==> config.mk <==
export PLATFORM = ihp-sg13g2
export DESIGN_NAME = multicycle_controller
export DESIGN_NICKNAME = d
export VERILOG_FILES = /design/src/rtl/multicycle_controller.sv
export SDC_FILE = /design/constraint.sdc
export NUM_CORES = 1
export LEC_CHECK = 0
export CORE_MARGIN = 20
export CORE_UTILIZATION = 40
export CTS_BUF_LIST = sg13g2_buf_16
export DETAILED_ROUTE_END_ITERATION = 12
export DONT_BUFFER_PORTS = 1
export GPL_TIMING_DRIVEN = 0
export SLEW_MARGIN = 30
export SYNTH_ARGS = -nofsm -noshare
export SYNTH_HDL_FRONTEND = slang
export SYNTH_SLANG_ARGS = --single-unit
==> constraint.sdc <==
create_clock -name clk -period 2.9 [get_ports clk]
set_input_delay 0.435 -clock clk [delete_from_list [all_inputs] [get_ports clk]]
set_output_delay 0.435 -clock clk [all_outputs]
set_load 0.03 [all_outputs]
==> src/rtl/multicycle_controller.sv <==
// rtl/multicycle_controller.sv - multicycle fetch/decode/exec/mem/wb sequencer with shared memory port
module multicycle_controller #(
  parameter int CNT_W = 16
) (
  input  logic             clk,
  input  logic             rst,
  input  logic [3:0]       opcode,
  input  logic [2:0]       func,
  input  logic             equal,
  input  logic             mem_ready,
  output logic             mem_req,
  output logic             mem_we,
  output logic             iord,
  output logic             ir_write,
  output logic             pc_write,
  output logic [1:0]       pc_src,
  output logic             alu_src_b,
  output logic [3:0]       alu_control,
  output logic             reg_write,
  output logic             reg_dst,
  output logic             mem_to_reg,
  output logic             instr_done,
  output logic             illegal,
  output logic [2:0]       state,
  output logic [CNT_W-1:0] retired_cnt,
  output logic [CNT_W-1:0] stall_cnt
);

  typedef enum logic [2:0] {
    S_RESET  = 3'd0,
    S_FETCH  = 3'd1,
    S_DECODE = 3'd2,
    S_EXEC   = 3'd3,
    S_MEMACC = 3'd4,
    S_WB     = 3'd5,
    S_TRAP   = 3'd6
  } state_t;

  localparam logic [3:0] OP_RTYPE = 4'b0000;
  localparam logic [3:0] OP_ADDI  = 4'b0001;
  localparam logic [3:0] OP_SUBI  = 4'b0010;
  localparam logic [3:0] OP_ANDI  = 4'b0011;
  localparam logic [3:0] OP_ORI   = 4'b0100;
  localparam logic [3:0] OP_LHW   = 4'b0111;
  localparam logic [3:0] OP_SHW   = 4'b1000;
  localparam logic [3:0] OP_BEQ   = 4'b1001;
  localparam logic [3:0] OP_BNE   = 4'b1010;
  localparam logic [3:0] OP_J     = 4'b1111;

  state_t     state_q, state_d;
  logic       bad_op;
  logic [3:0] alu_op;

  assign state = state_q;

  always_comb begin
    bad_op = 1'b0;
    case (opcode)
      4'b0101, 4'b0110, 4'b1011, 4'b1100, 4'b1101, 4'b1110: bad_op = 1'b1;
      OP_RTYPE: bad_op = (func == 3'b111);
      default:  bad_op = 1'b0;
    endcase
  end

  always_comb begin
    alu_op = 4'd0;
    case (opcode)
      OP_RTYPE: alu_op = {1'b0, func};
      OP_SUBI, OP_BEQ, OP_BNE: alu_op = 4'd1;
      OP_ANDI: alu_op = 4'd2;
      OP_ORI:  alu_op = 4'd3;
      default: alu_op = 4'd0;
    endcase
  end

  always_ff @(posedge clk or negedge rst) begin
    if (!rst) state_q <= S_RESET;
    else      state_q <= state_d;
  end

  always_comb begin
    state_d     = state_q;
    mem_req     = 1'b0;
    mem_we      = 1'b0;
    iord        = 1'b0;
    ir_write    = 1'b0;
    pc_write    = 1'b0;
    pc_src      = 2'd0;
    alu_src_b   = 1'b0;
    alu_control = 4'd0;
    reg_write   = 1'b0;
    reg_dst     = 1'b0;
    mem_to_reg  = 1'b0;
    instr_done  = 1'b0;
    illegal     = 1'b0;
    case (state_q)
      S_RESET: state_d = S_FETCH;
      S_FETCH: begin
        mem_req = 1'b1;
        if (mem_ready) begin
          ir_write = 1'b1;
          pc_write = 1'b1;
          state_d  = S_DECODE;
        end
      end
      S_DECODE: begin
        if (opcode == OP_J) begin
          pc_write   = 1'b1;
          pc_src     = 2'd2;
          instr_done = 1'b1;
          state_d    = S_FETCH;
        end else if (bad_op) begin
          state_d = S_TRAP;
        end else begin
          state_d = S_EXEC;
        end
      end
      S_EXEC: begin
        alu_control = alu_op;
        case (opcode)
          OP_RTYPE: state_d = S_WB;
          OP_ADDI, OP_SUBI, OP_ANDI, OP_ORI: begin
            alu_src_b = 1'b1;
            state_d   = S_WB;
          end
          OP_LHW, OP_SHW: begin
            alu_src_b = 1'b1;
            state_d   = S_MEMACC;
          end
          default: begin
            // only branches reach EXEC otherwise
            if ((opcode == OP_BEQ) == equal) begin
              pc_write = 1'b1;
              pc_src   = 2'd1;
            end
            instr_done = 1'b1;
            state_d    = S_FETCH;
          end
        endcase
      end
      S_MEMACC: begin
        alu_control = alu_op;
        mem_req     = 1'b1;
        iord        = 1'b1;
        mem_we      = (opcode == OP_SHW);
        if (mem_ready) begin
          if (opcode == OP_SHW) begin
            instr_done = 1'b1;
            state_d    = S_FETCH;
          end else begin
            state_d = S_WB;
          end
        end
      end
      S_WB: begin
        reg_write  = 1'b1;
        reg_dst    = (opcode == OP_RTYPE);
        mem_to_reg = (opcode == OP_LHW);
        instr_done = 1'b1;
        state_d    = S_FETCH;
      end
      S_TRAP:  illegal = 1'b1;
      default: state_d = S_RESET;
    endcase
  end

  always_ff @(posedge clk or negedge rst) begin
    if (!rst) begin
      retired_cnt <= '0;
      stall_cnt   <= '0;
    end else begin
      if (instr_done) retired_cnt <= retired_cnt + 1'b1;
      if (mem_req && !mem_ready && (stall_cnt != '1)) stall_cnt <= stall_cnt + 1'b1;
    end
  end

endmodule

# == Word level (Yosys, flattened, before mapping) ==
# Cells that the tools add are included.
# word_totals
regBits,35
inputBits,11
out_inout_bits,52
word_cells,80
# op_classes
addsub,2
n_eq_ne,26
mux,33
n_bitwise,1
n_reduce_logical,15
# ops
operator,n
$add A16 B1 Y16 const B,2
$eq A4 B4 Y1 const B,8
$mux W1,19
$pmux W3 S6,1
$eq A4 B3 Y1 const B,4
$ne A16 B16 Y1 const B,1
$mux W3,5
$eq A3 B3 Y1 const B,4
$pmux W3 S4,1
$reduce_or A6 Y1,2
$eq A4 B2 Y1 const B,2
$reduce_or A2 Y1,4
$reduce_or A7 Y1,1
$eq A3 B2 Y1 const B,2
$pmux W3 S2,1
$reduce_or A5 Y1,1
$eq A4 B1 Y1 const B,1
$logic_not A4 Y1,1
$mux W4,1
$ne A2 B2 Y1 const B,2
$pmux W1 S4,1
$pmux W2 S2,1
$eq A3 B1 Y1 const B,1
$logic_not A3 Y1,1
other kinds (9),10

# == Longest topological paths before layout ==
# Gate-level depths: netlist (run 1).
# logic_depth
ltp_word,6
mapped_depth,8
depth_no_buf,5

# == Least setup slack after synthesis (run 1) ==
# No wires, ideal clock.
# synth_path
kind,in2out
start,input port opcode[0]
end,output port pc_write
arrival_time_ns,1.246
t_required_ns,2.465
setup_slack_ns,1.219
stages,6
n_path_buf,1
cell_sequence,buf_1 -> nor2b_1 -> nand2_1 -> nor2_1 -> a21oi_1 -> o21ai_1
# synth_via
elab_chain_cells,5
word_cells_on_any_way,15
cone_classes,9 x eq/ne; 4 x mux; 2 x reduce/logical
# synth_lines
item,line_no,text
from (decl),7,"input logic [3:0] opcode,"
$eq A4 B4 Y1,132,if ((opcode == OP_BEQ) == equal) begin
$eq A1 B1 Y1,132,
$mux W1,132,
$mux W1,120,case (opcode)
$pmux W1 S3 (*),96,case (state_q)
to (decl),15,"output logic pc_write,"
# Every way passes the cells marked *; elsewhere a longest branch is shown, timed or not.

# == Final worst setup path (run 1) ==
# layout_path
start,register state_q[0] (netlist: state[0])
end,output port instr_done
# layout_via
elab_chain_cells,2
word_cells_on_any_way,5
cone_classes,4 x eq/ne; 1 x mux
# layout_lines
item,line_no,text
from (decl),50,"state_t state_q, state_d;"
from (signal assigned),78,else state_q <= state_d;
$eq A3 B3 Y1 / $eq A3 B2 Y1 (equally long branches),96,
$pmux W1 S4 (*),96,
to (decl),22,"output logic instr_done,"
# Marked as above.

==> results of run 1 <==
## power groups by stage
stage               Sequential, uW  Clock (uW)  Combinational (uW)
finish                        1140         620                 444
global placement              1150           0                 419
global route                  1160         644                 489
CTS                           1150         630                 445
floorplan                     1100           0                 360
detailed placement            1160           0                 442
## routing by layer
metal	track usage, %	wire length (um)	vias up
Metal1	-	-	934
Metal2	13.9	4250	820
Metal3	8.24	3230	14
Metal4	0	54	0
Metal5	0	0	-
## cell type report
| class | instances | area share (%) |
|---|---|---|
| clock buffer | 9 | 9.34 |
| sequential | 35 | 39.2 |
| buffer | 14 | 3.57 |
| timing repair buffer | 11 | 1.83 |
| clock inverter | 5 | 0.623 |
| multi-input combinational | 186 | 43.9 |
| inverter | 11 | 1.37 |
| tie | 1 | 0.166 |
## path summary, 6_finish.rpt
path	depth (start not counted)	end	from
setup / recovery	8	instr_done	state[0]$_DFFE_PN0P_
hold / removal	1	retired_cnt[15]$_DFFE_PN0P_	retired_cnt[15]$_DFFE_PN0P_
setup reg to reg	9	retired_cnt[0]$_DFFE_PN0P_	state[0]$_DFFE_PN0P_
hold reg to reg	1	retired_cnt[15]$_DFFE_PN0P_	retired_cnt[15]$_DFFE_PN0P_
max in group asynchronous	0	stall_cnt[4]$_DFFE_PN0P_	rst
min in group asynchronous	0	retired_cnt[4]$_DFFE_PN0P_	rst
## placed cells by master (no fill, tap or decap)
| cell type | instances |
|---|---|
| tielo | 1 |
| buf_8 | 1 |
| o21ai_1 | 12 |
| nand3_1 | 15 |
| a21oi_1 | 31 |
| nand4_1 | 10 |
| buf_2 | 1 |
| nand3b_1 | 5 |
| nor3_2 | 2 |
| nand2b_1 | 1 |
| buf_1 | 18 |
| nor2b_2 | 1 |
| a21o_1 | 2 |
| a21oi_2 | 1 |
| and3_1 | 5 |
| and2_2 | 1 |
| nor2b_1 | 6 |
| inv_1 | 16 |
| buf_16 | 9 |
| nor4_1 | 1 |
| mux2_1 | 3 |
| or3_1 | 1 |
| a221oi_1 | 1 |
| a22oi_1 | 2 |
| buf_4 | 5 |
| and2_1 | 8 |
| xnor2_1 | 4 |
| nand2_1 | 19 |
| dfrbpq_1 | 35 |
| xor2_1 | 17 |
| nor3_1 | 9 |
| nor4_2 | 3 |
| and4_1 | 4 |
| nor2_1 | 22 |
## state kept, by name, summed over array words and instances (netlist names)
register / cells
state: 3
stall_cnt: 16
retired_cnt: 16
## critical path, cell delays in order, from the launching register on
cell and delay (ns):
dfrbpq_1 0.27, buf_4 0.13, buf_1 0.14, nand2b_1 0.17
nor4_2 0.40, nor2b_2 0.20, buf_4 0.13, buf_1 0.15
nand2_1 0.20
## logic make-up after synthesis
| group | count (synthesis) |
|---|---|
| multiplexers | 3 |
| buffers and inverters | 25 |
| other | 1 |
| AND/OR/NAND/NOR | 113 |
| flip-flops | 35 |
| XOR/XNOR | 21 |
| AO/OA/AOI/OAI | 49 |
## per-stage QoR
stage          cells  cell area (um^2)  power, uW  util, %
6_report         272              4370       2210     47.2
5_1_grt          272              4370       2300     47.2
3_3_place_gp     247              3850       1570     41.6
3_5_place_dp     258              3930       1600     42.5
2_1_floorplan    247              3850       1460        -
4_1_cts          272              4370       2230     47.2
==> summary.md, run 1 <==
| Metric | Value |
|---|---|
| Worst Path Class, Setup | `flop to output port` |
| Final worst setup slack | `0.521 ns` |
| Syn nets | `258` |
| Worst skew pair latency | `0.16 ns` |
| RSZ-0062 raised after global routing | `false` |
| DR iter-0 viols | `77` |
| Reg-to-reg slack, setup | `0.85 ns` |
| CTS tree | `built` |
| Leakage Power | `0.333 uW` |
| Register area | `0.00171 mm^2` |
| Yosys top cell by area | `dfrbpq_1` |
| Max-slew violations | `0` |
| Mux contribution to synthesized area | `1.41%` |
| GR Util All Layers | `5.35%` |
| WL/cell | `27.7 um` |
| Sequential cell area fraction in the yosys report | `44.5%` |
| Area of the multi-input gates | `0.00192 mm^2` |
| DR vias | `1768` |
| Nets | `280` |
| Nature of the critical path endpoint | `output port` |
| DP HPWL | `5830 um` |
| Min Hold Slack | `0.370 ns` |
| Setup TNS | `0 ns` |
| Pins over their fanout limit | `0` |
| DIE HEIGHT | `138 um` |
| P_int | `1500 uW` |
| Vias in the first global route | `1674` |
| Largest net degree at the start of global routing | `36` |
| Site row count | `25` |
| IO Count | `63` |
| Synth top area cells | `dfrbpq_1 (44%), a21oi_1 (7.3%), xor2_1 (6.4%)` |
| Port buffer count | `0` |
| Tcrit/Tclk final | `82.0%` |
| Peak supply drop | `4.08 mV` |
| Via density | `6.50` |
| Root Buffer | `buf_16` |
| Die W | `138 um` |
| Most instantiated cells after synthesis | `dfrbpq_1 (35), a21oi_1 (31), nor2_1 (22)` |
| Initial antenna violation count | `0` |
| Placer congestion estimate | `0.505` |
| Post-route ant nets | `0` |
| XOR/XNOR Fraction of Synth Area | `7.91%` |
| CP max FO | `8` |
| Initial Utilization | `41.6%` |
| Crit path required time | `2.47 ns` |
| Post-Route WL | `7540 um` |
| Switching Power | `704 uW` |
| Status | `completed` |
| Antenna diode count | `0` |
| Count leader, synth | `dfrbpq_1` |
| Synthesized instance count | `247` |
| Endpoints failing setup | `0` |
| Sequential share of power | `51.8%` |
| Fmax | `420 MHz` |
| Min-delay worst type | `flop to flop` |
| Clk sink count | `35` |
| Gate power share | `20.1%` |
| Postcts setup bufs | `0` |
| Number of CTS-inserted buffers | `9` |
| N_taps | `0` |
| Die Area | `0.0191 mm^2` |
| Core Area | `0.00925 mm^2` |
| Clock power frac | `28.1%` |
| Complex-gate fraction of the synthesized area | `12.1%` |
| Slew headroom | `81.2%` |
| CP arrival | `1.94 ns` |
| Clk buf depth | `2` |
| Largest family of logic cells by synthesized area | `simple AND/OR/NAND/NOR gates` |
| Pwr/cell area | `505 mW/mm^2` |
| Top-area cell type share of the netlist area | `44.5%` |
| Ratio of cells with drive above 1 in the final layout | `8.82%` |
| DRC | `0` |
| Final Hold Fails | `0` |
| Simple-gate share of the synthesized area | `28.3%` |
| First-pass GRT wire length | `11400 um` |
| Synthesized area | `0.00385 mm^2` |
| Mean post-synth cell area | `15.6 um^2` |
| Warnings from Yosys | `1` |
| Total grt overflow | `0` |
| Worst-path clk slew | `0.02 ns` |
| Startpoint types | `flop` |
| Maxcap violations | `0` |
| Measured slew at the worst slew-check pin | `0.471 ns` |
| Resized cells post-CTS | `0` |
| Main synth FF type | `dfrbpq_1` |
| Flops & latches, synth | `35` |
| Fin crit period | `2.38 ns` |
| Clock skew | `0.00264 ns` |
| 1st-pass router iterations | `4` |
| Area delta synth->final | `13.4%` |
| Hold-fix buffers at CTS | `0` |
| # H-tree levels | `3` |
| Unique cell type count in the Yosys netlist | `33` |
| Setup slack at placement | `0.645 ns` |
| Sw frac | `31.9%` |
| Filler instances | `530` |
No activity file was read; power rests on OpenSTA's default activity.
==> run 2, diff against run 1 <==
--- a/config.mk
+++ b/config.mk
@@ -5,6 +5,7 @@
 export SDC_FILE = /design/constraint.sdc
 export NUM_CORES = 1
 export LEC_CHECK = 0
+export ABC_AREA = 1
 export CORE_MARGIN = 20
 export CORE_UTILIZATION = 40
 export CTS_BUF_LIST = sg13g2_buf_16
==> constraint.sdc (replaced) <==
create_clock -name clk -period 2.25 [get_ports clk]
set_input_delay 0.3375 -clock clk [delete_from_list [all_inputs] [get_ports clk]]
set_output_delay 0.3375 -clock clk [all_outputs]
set_load 0.03 [all_outputs]
==> summary.md, run 2 <==
| Metric | Value |
|---|---|
| Area delta synth->final | `13.6%` |
| Number of CTS-inserted buffers | `9 (unchanged)` |
| Sw frac | `28.8% (-3.1 points)` |
| DIE HEIGHT | `137 um (-0.71%)` |
| Sequential cell area fraction in the yosys report | `45.4% (+0.90 points)` |
| Main synth FF type | `dfrbpq_1` |
| Largest family of logic cells by synthesized area | `simple AND/OR/NAND/NOR gates` |
| DRC | `0 (unchanged)` |
| Pins over their fanout limit | `0 (unchanged)` |
| Clk sink count | `35 (unchanged)` |
| Status | `completed` |
| Endpoints failing setup | `0 (unchanged)` |
| Placer congestion estimate | `0.510 (+1.0%)` |
| Clock skew | `0.00483 ns (+0.00219 ns)` |
| DP HPWL | `5750 um (-1.4%)` |
| Via density | `5.95 (-8.5%)` |
| Core Area | `0.00916 mm^2 (-0.98%)` |
| Mean post-synth cell area | `14.3 um^2 (-8.3%)` |
| Max-slew violations | `0 (unchanged)` |
| Syn nets | `275 (+6.6%)` |
| # H-tree levels | `3 (unchanged)` |
| Wl on Metal2 | `4170 um (-1.9%)` |
| Measured slew at the worst slew-check pin | `0.537 ns (+0.0668 ns)` |
| P_int | `1730 uW (+15%)` |
| WL/cell | `25.6 um (-7.5%)` |
| First-pass GRT wire length | `11600 um (+2.0%)` |
| Simple-gate share of the synthesized area | `31.8% (+3.5 points)` |
| XOR/XNOR Fraction of Synth Area | `8.45% (+0.54 points)` |
| Switching Power | `702 uW (-0.38%)` |
| Peak supply drop | `4.16 mV (+2.0%)` |
| Root Buffer | `buf_16` |
| Worst-path clk slew | `0.02 ns (about the same)` |
| Setup TNS | `0 ns (unchanged)` |
| Site row count | `25 (unchanged)` |
| Post-Route WL | `7330 um (-2.7%)` |
| Filler instances | `547 (+3.2%)` |
| Fmax | `492 MHz` |
| IO Count | `63 (unchanged)` |
| Startpoint types | `flop` |
| Ratio of cells with drive above 1 in the final layout | `15.0% (+6.2 points)` |
| Metal4 wire len | `137 um (+150%)` |
| Tcrit/Tclk final | `90.4%` |
| Initial antenna violation count | `0 (unchanged)` |
| Mux contribution to synthesized area | `0% (-1.4 points)` |
| Tot Pwr | `2430 uW (+10%)` |
| N_taps | `0 (unchanged)` |
| Clock power frac | `33.1% (+5.0 points)` |
| Gate power share | `18.0% (-2.1 points)` |
| 1st-pass router iterations | `4 (unchanged)` |
| Antenna diode count | `0 (unchanged)` |
| Leakage Power | `0.330 uW (-1.1%)` |
| Die Area | `0.0188 mm^2 (-1.4%)` |
| RSZ-0062 raised after global routing | `false` |
| Final Hold Fails | `0 (unchanged)` |
| Most frequent cells in the layout | `inv_1 (44), nand2_1 (32), dfrbpq_1 (32), nand3_1 (25), nand2_2 (22)` |
| Vias in the first global route | `1675 (+0.060%)` |
| Flops & latches, synth | `35 (unchanged)` |
| Min-delay worst type | `input port to async pin` |
| Synthesized instance count | `264 (+6.9%)` |
| Worst skew pair latency | `0.16 ns (about the same)` |
| Design area | `0.00429 mm^2 (-1.7%)` |
| Worst reg2reg startpoint | `stall_cnt[3]$_DFFE_PN0P_` |
| CP max FO | `8 (unchanged)` |
| Crit path required time | `2.30 ns (-0.17 ns)` |
| Clk buf depth | `2 (unchanged)` |
| Nets | `294 (+5.0%)` |
| Pwr/cell area | `567 mW/mm^2 (+12%)` |
| Warnings from Yosys | `1 (unchanged)` |
| Port buffer count | `0 (unchanged)` |
| Metal3 WL post-DR | `3020 um (-6.7%)` |
| Most instantiated cells after synthesis | `inv_1 (39), dfrbpq_1 (35), nand2_1 (32)` |
| Complex-gate fraction of the synthesized area | `6.96% (-5.1 points)` |
| Worst Path Class, Setup | `flop to flop` |
| Largest net degree at the start of global routing | `36 (unchanged)` |
| Synth top area cells | `dfrbpq_1 (45%), nand2_2 (6.3%), nand2_1 (6.1%)` |
| DR iter-0 viols | `80 (+3.9%)` |
| Sequential share of power | `48.9% (-2.9 points)` |
| Fin crit period | `2.03 ns` |
| DR vias | `1701 (-3.8%)` |
| CP arrival | `2.08 ns (+0.14 ns)` |
| CP startpoint | `stall_cnt[3]$_DFFE_PN0P_` |
| Unique cell type count in the Yosys netlist | `24 (-27%)` |
| Synthesized area | `0.00378 mm^2 (-2.0%)` |
| Count leader, synth | `inv_1` |
| Die W | `137 um (-0.71%)` |
| Top-area cell type share of the netlist area | `45.4% (+0.90 points)` |
| Hold-fix buffers at CTS | `0 (unchanged)` |
| Post-route ant nets | `0 (unchanged)` |
| Total grt overflow | `0 (unchanged)` |
| Commonest non-fill, non-tap cell in the layout | `inv_1` |
| GR Util All Layers | `5.65% (+0.30 points)` |
| Initial Utilization | `41.2% (-0.42 points)` |
| Nature of the critical path endpoint | `flop` |
| Post-DP Area | `0.00381 mm^2 (-3.0%)` |
| Yosys top cell by area | `dfrbpq_1` |
| Slew headroom | `78.6% (-2.7 points)` |
| Maxcap violations | `0 (unchanged)` |
| CTS tree | `built` |
## run 2: logic make-up after synthesis
group | Yosys count
AND/OR/NAND/NOR | 134
buffers and inverters | 44
flip-flops | 35
AO/OA/AOI/OAI | 28
XOR/XNOR | 22
other | 1
## run 2: power groups by stage
stage	Sequential (uW)	Clock [uW]	Combinational [uW]
finish	1190	806	438
global route	1210	845	490
CTS	1190	819	434
detailed placement	1200	0	434
global placement	1190	0	408
floorplan	1160	0	343
## run 2: final timing paths
| check | endpoint | cells past startpoint | slack [ns] |
|---|---|---|---|
| max | stall_cnt[3]$_DFFE_PN0P_ | 12 | 0.22 |
| min | retired_cnt[9]$_DFFE_PN0P_ | 0 | 0.28 |
| max reg2reg | stall_cnt[3]$_DFFE_PN0P_ | 12 | 0.22 |
| min reg2reg | stall_cnt[2]$_DFFE_PN0P_ | 2 | 0.37 |
| max in group asynchronous | state[0]$_DFFE_PN0P_ | 0 | 1.94 |
| min in group clk | state[2]$_DFFE_PN0P_ | 2 | 0.32 |
## run 2: what timing repair did
item / 4_1_cts / 5_1_grt
hold endpoints to repair: 0 / 0
resized for setup: 0 / 7
setup endpoints to repair: 9 / 15
setup buffers: 3 / 0
pin swaps: 1 / 0
## run 2: worst max-delay path, stage by stage (launching register included)
cell and delay (ns):
dfrbpq_1 0.28, inv_1 0.09, nor3_2 0.18, nand4_1 0.18
nor3_2 0.17, nand3_1 0.16, nor3_2 0.16, nand3_1 0.18
buf_1 0.14, buf_4 0.09, buf_1 0.14, nand3_1 0.08
nand2_2 0.05
## run 2: through the flow
stage          utilization [%]  cells  setup slack (ns)  hold slack [ns]
6_report                  46.9    286             0.216            0.277
3_5_place_dp              41.6    269            -0.192            0.384
3_3_place_gp              41.2    264             0.133            0.383
2_1_floorplan                -    264             0.447            0.360
5_1_grt                   46.9    286            0.0214            0.277
4_1_cts                   46.6    286            0.0680            0.278
## run 2: layout make-up
type	instances	area (um^2)	share of cell area (%)
buffer	5	59.9	1.39
clock buffer	9	408	9.51
clock inverter	5	27.2	0.634
inverter	39	212	4.95
multi-input combinational	184	1800	41.9
sequential	35	1720	40.1
tie	1	7.26	0.169
timing repair buffer	8	59.9	1.39
## run 2: per-layer routing
| layer | share of wire, % | track usage [%] | up-vias |
|---|---|---|---|
| Metal5 | 0.11 | 0 | - |
| Metal4 | 1.9 | 0 | 4 |
| Metal3 | 41 | 8.37 | 34 |
| Metal2 | 57 | 15.1 | 746 |
| Metal1 | - | - | 917 |
==> run 3, diff against run 2 <==
--- a/config.mk
+++ b/config.mk
@@ -8,7 +8,7 @@
 export ABC_AREA = 1
 export CORE_MARGIN = 20
 export CORE_UTILIZATION = 40
-export CTS_BUF_LIST = sg13g2_buf_16
+export CTS_BUF_LIST = sg13g2_buf_4 sg13g2_buf_8
 export DETAILED_ROUTE_END_ITERATION = 12
 export DONT_BUFFER_PORTS = 1
 export GPL_TIMING_DRIVEN = 0
==> summary.md, run 3 (synthesized netlist as in run 2, its figures left out) <==
| Metric | Value |
|---|---|
| WL/cell | `25.6 um (about the same)` |
| DRC | `0 (unchanged)` |
| Worst skew pair latency | `0.23 ns (+0.07 ns)` |
| Measured slew at the worst slew-check pin | `0.538 ns (+0.000250 ns)` |
| Antenna diode count | `0 (unchanged)` |
| Fmax | `490 MHz (-0.35%)` |
| Core Area | `0.00916 mm^2 (unchanged)` |
| Endpoints failing setup | `0 (unchanged)` |
| Worst Reg2Reg Path Length in Cells | `12 (unchanged)` |
| Slew headroom | `78.6% (about the same)` |
| Pwr/cell area | `479 mW/mm^2 (-16%)` |
| Commonest non-fill, non-tap cell in the layout | `inv_1` |
| 1st-pass router iterations | `4 (unchanged)` |
| Max-slew violations | `0 (unchanged)` |
| Worst-path clk slew | `0.04 ns (+0.02 ns)` |
| Fin util | `43.8% (-3.0 points)` |
| Largest net degree at the start of global routing | `36 (unchanged)` |
| Site row count | `25 (unchanged)` |
| Min Hold Slack | `0.210 ns (-0.0669 ns)` |
| Status | `completed` |
| Clk buf depth | `2 (unchanged)` |
| N_taps | `0 (unchanged)` |
| Root Buffer | `buf_4` |
| Worst R2R End | `stall_cnt[3]$_DFFE_PN0P_` |
| Ratio of cells with drive above 1 in the final layout | `15.0% (unchanged)` |
| Startpoint types | `flop` |
| Worst reg2reg startpoint | `stall_cnt[3]$_DFFE_PN0P_` |
| Min-delay worst type | `input port to async pin` |
| Crit path required time | `2.36 ns (+0.06 ns)` |
| Clock skew | `0.00438 ns (-0.000445 ns)` |
| Most frequent cells in the layout | `inv_1 (44), nand2_1 (32), dfrbpq_1 (32), nand3_1 (25), nand2_2 (22)` |
| Tcrit/Tclk final | `90.7% (+0.32 points)` |
| Nature of the critical path endpoint | `flop` |
| Clk sink count | `35 (unchanged)` |
| Fin crit period | `2.04 ns (+0.00724 ns)` |
| Tot Pwr | `1920 uW (-21%)` |
| Peak supply drop | `2.99 mV (-28%)` |
| Die Area | `0.0188 mm^2 (unchanged)` |
| Number of CTS-inserted buffers | `9 (unchanged)` |
| Die W | `137 um (unchanged)` |
| Metal4 wire len | `185 um (+35%)` |
| IO Count | `63 (unchanged)` |
| CP max FO | `8 (unchanged)` |
| Port buffer count | `0 (unchanged)` |
| Setup TNS | `0 ns (unchanged)` |
| Pins over their fanout limit | `0 (unchanged)` |
| Leakage Power | `0.338 uW (+2.4%)` |
| DP HPWL | `5750 um (unchanged)` |
| Finished Layout Cells | `286 (unchanged)` |
| Post-route ant nets | `0 (unchanged)` |
| Reg-to-reg slack, setup | `0.21 ns (about the same)` |
| CP max stage delay | `0.29 ns (about the same)` |
| Vias in the first global route | `1665 (-0.60%)` |
| Via density | `5.88 (-1.1%)` |
| Area delta synth->final | `6.29%` |
| Nets | `294 (unchanged)` |
| Filler instances | `566 (+3.5%)` |
| Placer congestion estimate | `0.510 (unchanged)` |
| DR iter-0 viols | `93 (+16%)` |
| Maxcap violations | `0 (unchanged)` |
| Critical Path Slowest Stage Cell | `dfrbpq_1` |
| DR vias | `1682 (-1.1%)` |
| DIE HEIGHT | `137 um (unchanged)` |
| First-pass GRT wire length | `11600 um (-0.43%)` |
| Worst Path Class, Setup | `flop to flop` |
| Initial Utilization | `41.2% (unchanged)` |
| Initial antenna violation count | `0 (unchanged)` |
| RSZ-0062 raised after global routing | `false` |
| Final Hold Fails | `0 (unchanged)` |
| Post-Route WL | `7330 um (about the same)` |
| Metal3 WL post-DR | `3040 um (+0.80%)` |
| # H-tree levels | `3 (unchanged)` |
| Critical-path cell list | `inv_1 -> nor3_2 -> nand4_1 -> nor3_2 -> nand3_1 -> nor3_2 -> nand3_1 -> buf_1 -> buf_4 -> buf_1 -> nand3_1 -> nand2_2` |
| Placed cell count | `269 (unchanged)` |
| GR Util All Layers | `5.60% (-0.048 points)` |
| Total grt overflow | `0 (unchanged)` |
| CP arrival | `2.15 ns (+0.07 ns)` |
| Wl on Metal2 | `4100 um (-1.6%)` |
| CTS tree | `built` |
## run 3: layout make-up
class | instances | area (um^2) | share of cell area, %
Buffer | 5 | 59.9 | 1.49
Tie cell | 1 | 7.26 | 0.181
Inverter | 39 | 212 | 5.29
Clock buffer | 9 | 131 | 3.25
Clock inverter | 5 | 27.2 | 0.678
Timing Repair Buffer | 8 | 59.9 | 1.49
Sequential cell | 35 | 1720 | 42.8
Multi-Input combinational cell | 184 | 1800 | 44.8
## run 3: where the power goes
part / internal [uW] / switching, uW
registers: 995 / 192
clock network: 153 / 147
logic: 147 / 288
total: 1300 / 627
## run 3: routing by layer
metal   share of wire (%)  track usage, %
Metal2                 56            14.9
Metal3                 41            8.35
Metal4                2.5               0
Metal5                  0               0
## run 3: worst max-delay path: cells and delay by family, from the launching register on
family,cells,cell delay [ns]
DFF,1,0.29
and+or+nand+nor,8,1.17
buffers and inverters,4,0.46
## run 3: timing repair
action / in CTS / in global routing
pin swaps: 1 / 0
gates resized for setup: 0 / 7
hold buffers: 0 / 0
endpoints found under the setup margin: 9 / 15
cloned: 0 / 0
setup buffers: 3 / 0
## run 3: through the flow
stage | area [um^2] | worst slack, ns
2_1_floorplan | 3780 | 0.447
3_3_place_gp | 3780 | 0.133
3_5_place_dp | 3810 | -0.192
4_1_cts | 3990 | 0.0626
5_1_grt | 4020 | 0.0121
6_report | 4020 | 0.209
## run 3: how the worst max path moves through the flow
stage,cells after the start,from,to
final,12,stall_cnt[3]$_DFFE_PN0P_,stall_cnt[3]$_DFFE_PN0P_
after global routing,12,stall_cnt[3]$_DFFE_PN0P_,stall_cnt[10]$_DFFE_PN0P_
after CTS,8,state[1]$_DFFE_PN0P_,instr_done
after detailed placement,12,stall_cnt[0]$_DFFE_PN0P_,stall_cnt[9]$_DFFE_PN0P_
after global placement,11,stall_cnt[0]$_DFFE_PN0P_,stall_cnt[10]$_DFFE_PN0P_
after floorplan,11,stall_cnt[0]$_DFFE_PN0P_,stall_cnt[4]$_DFFE_PN0P_
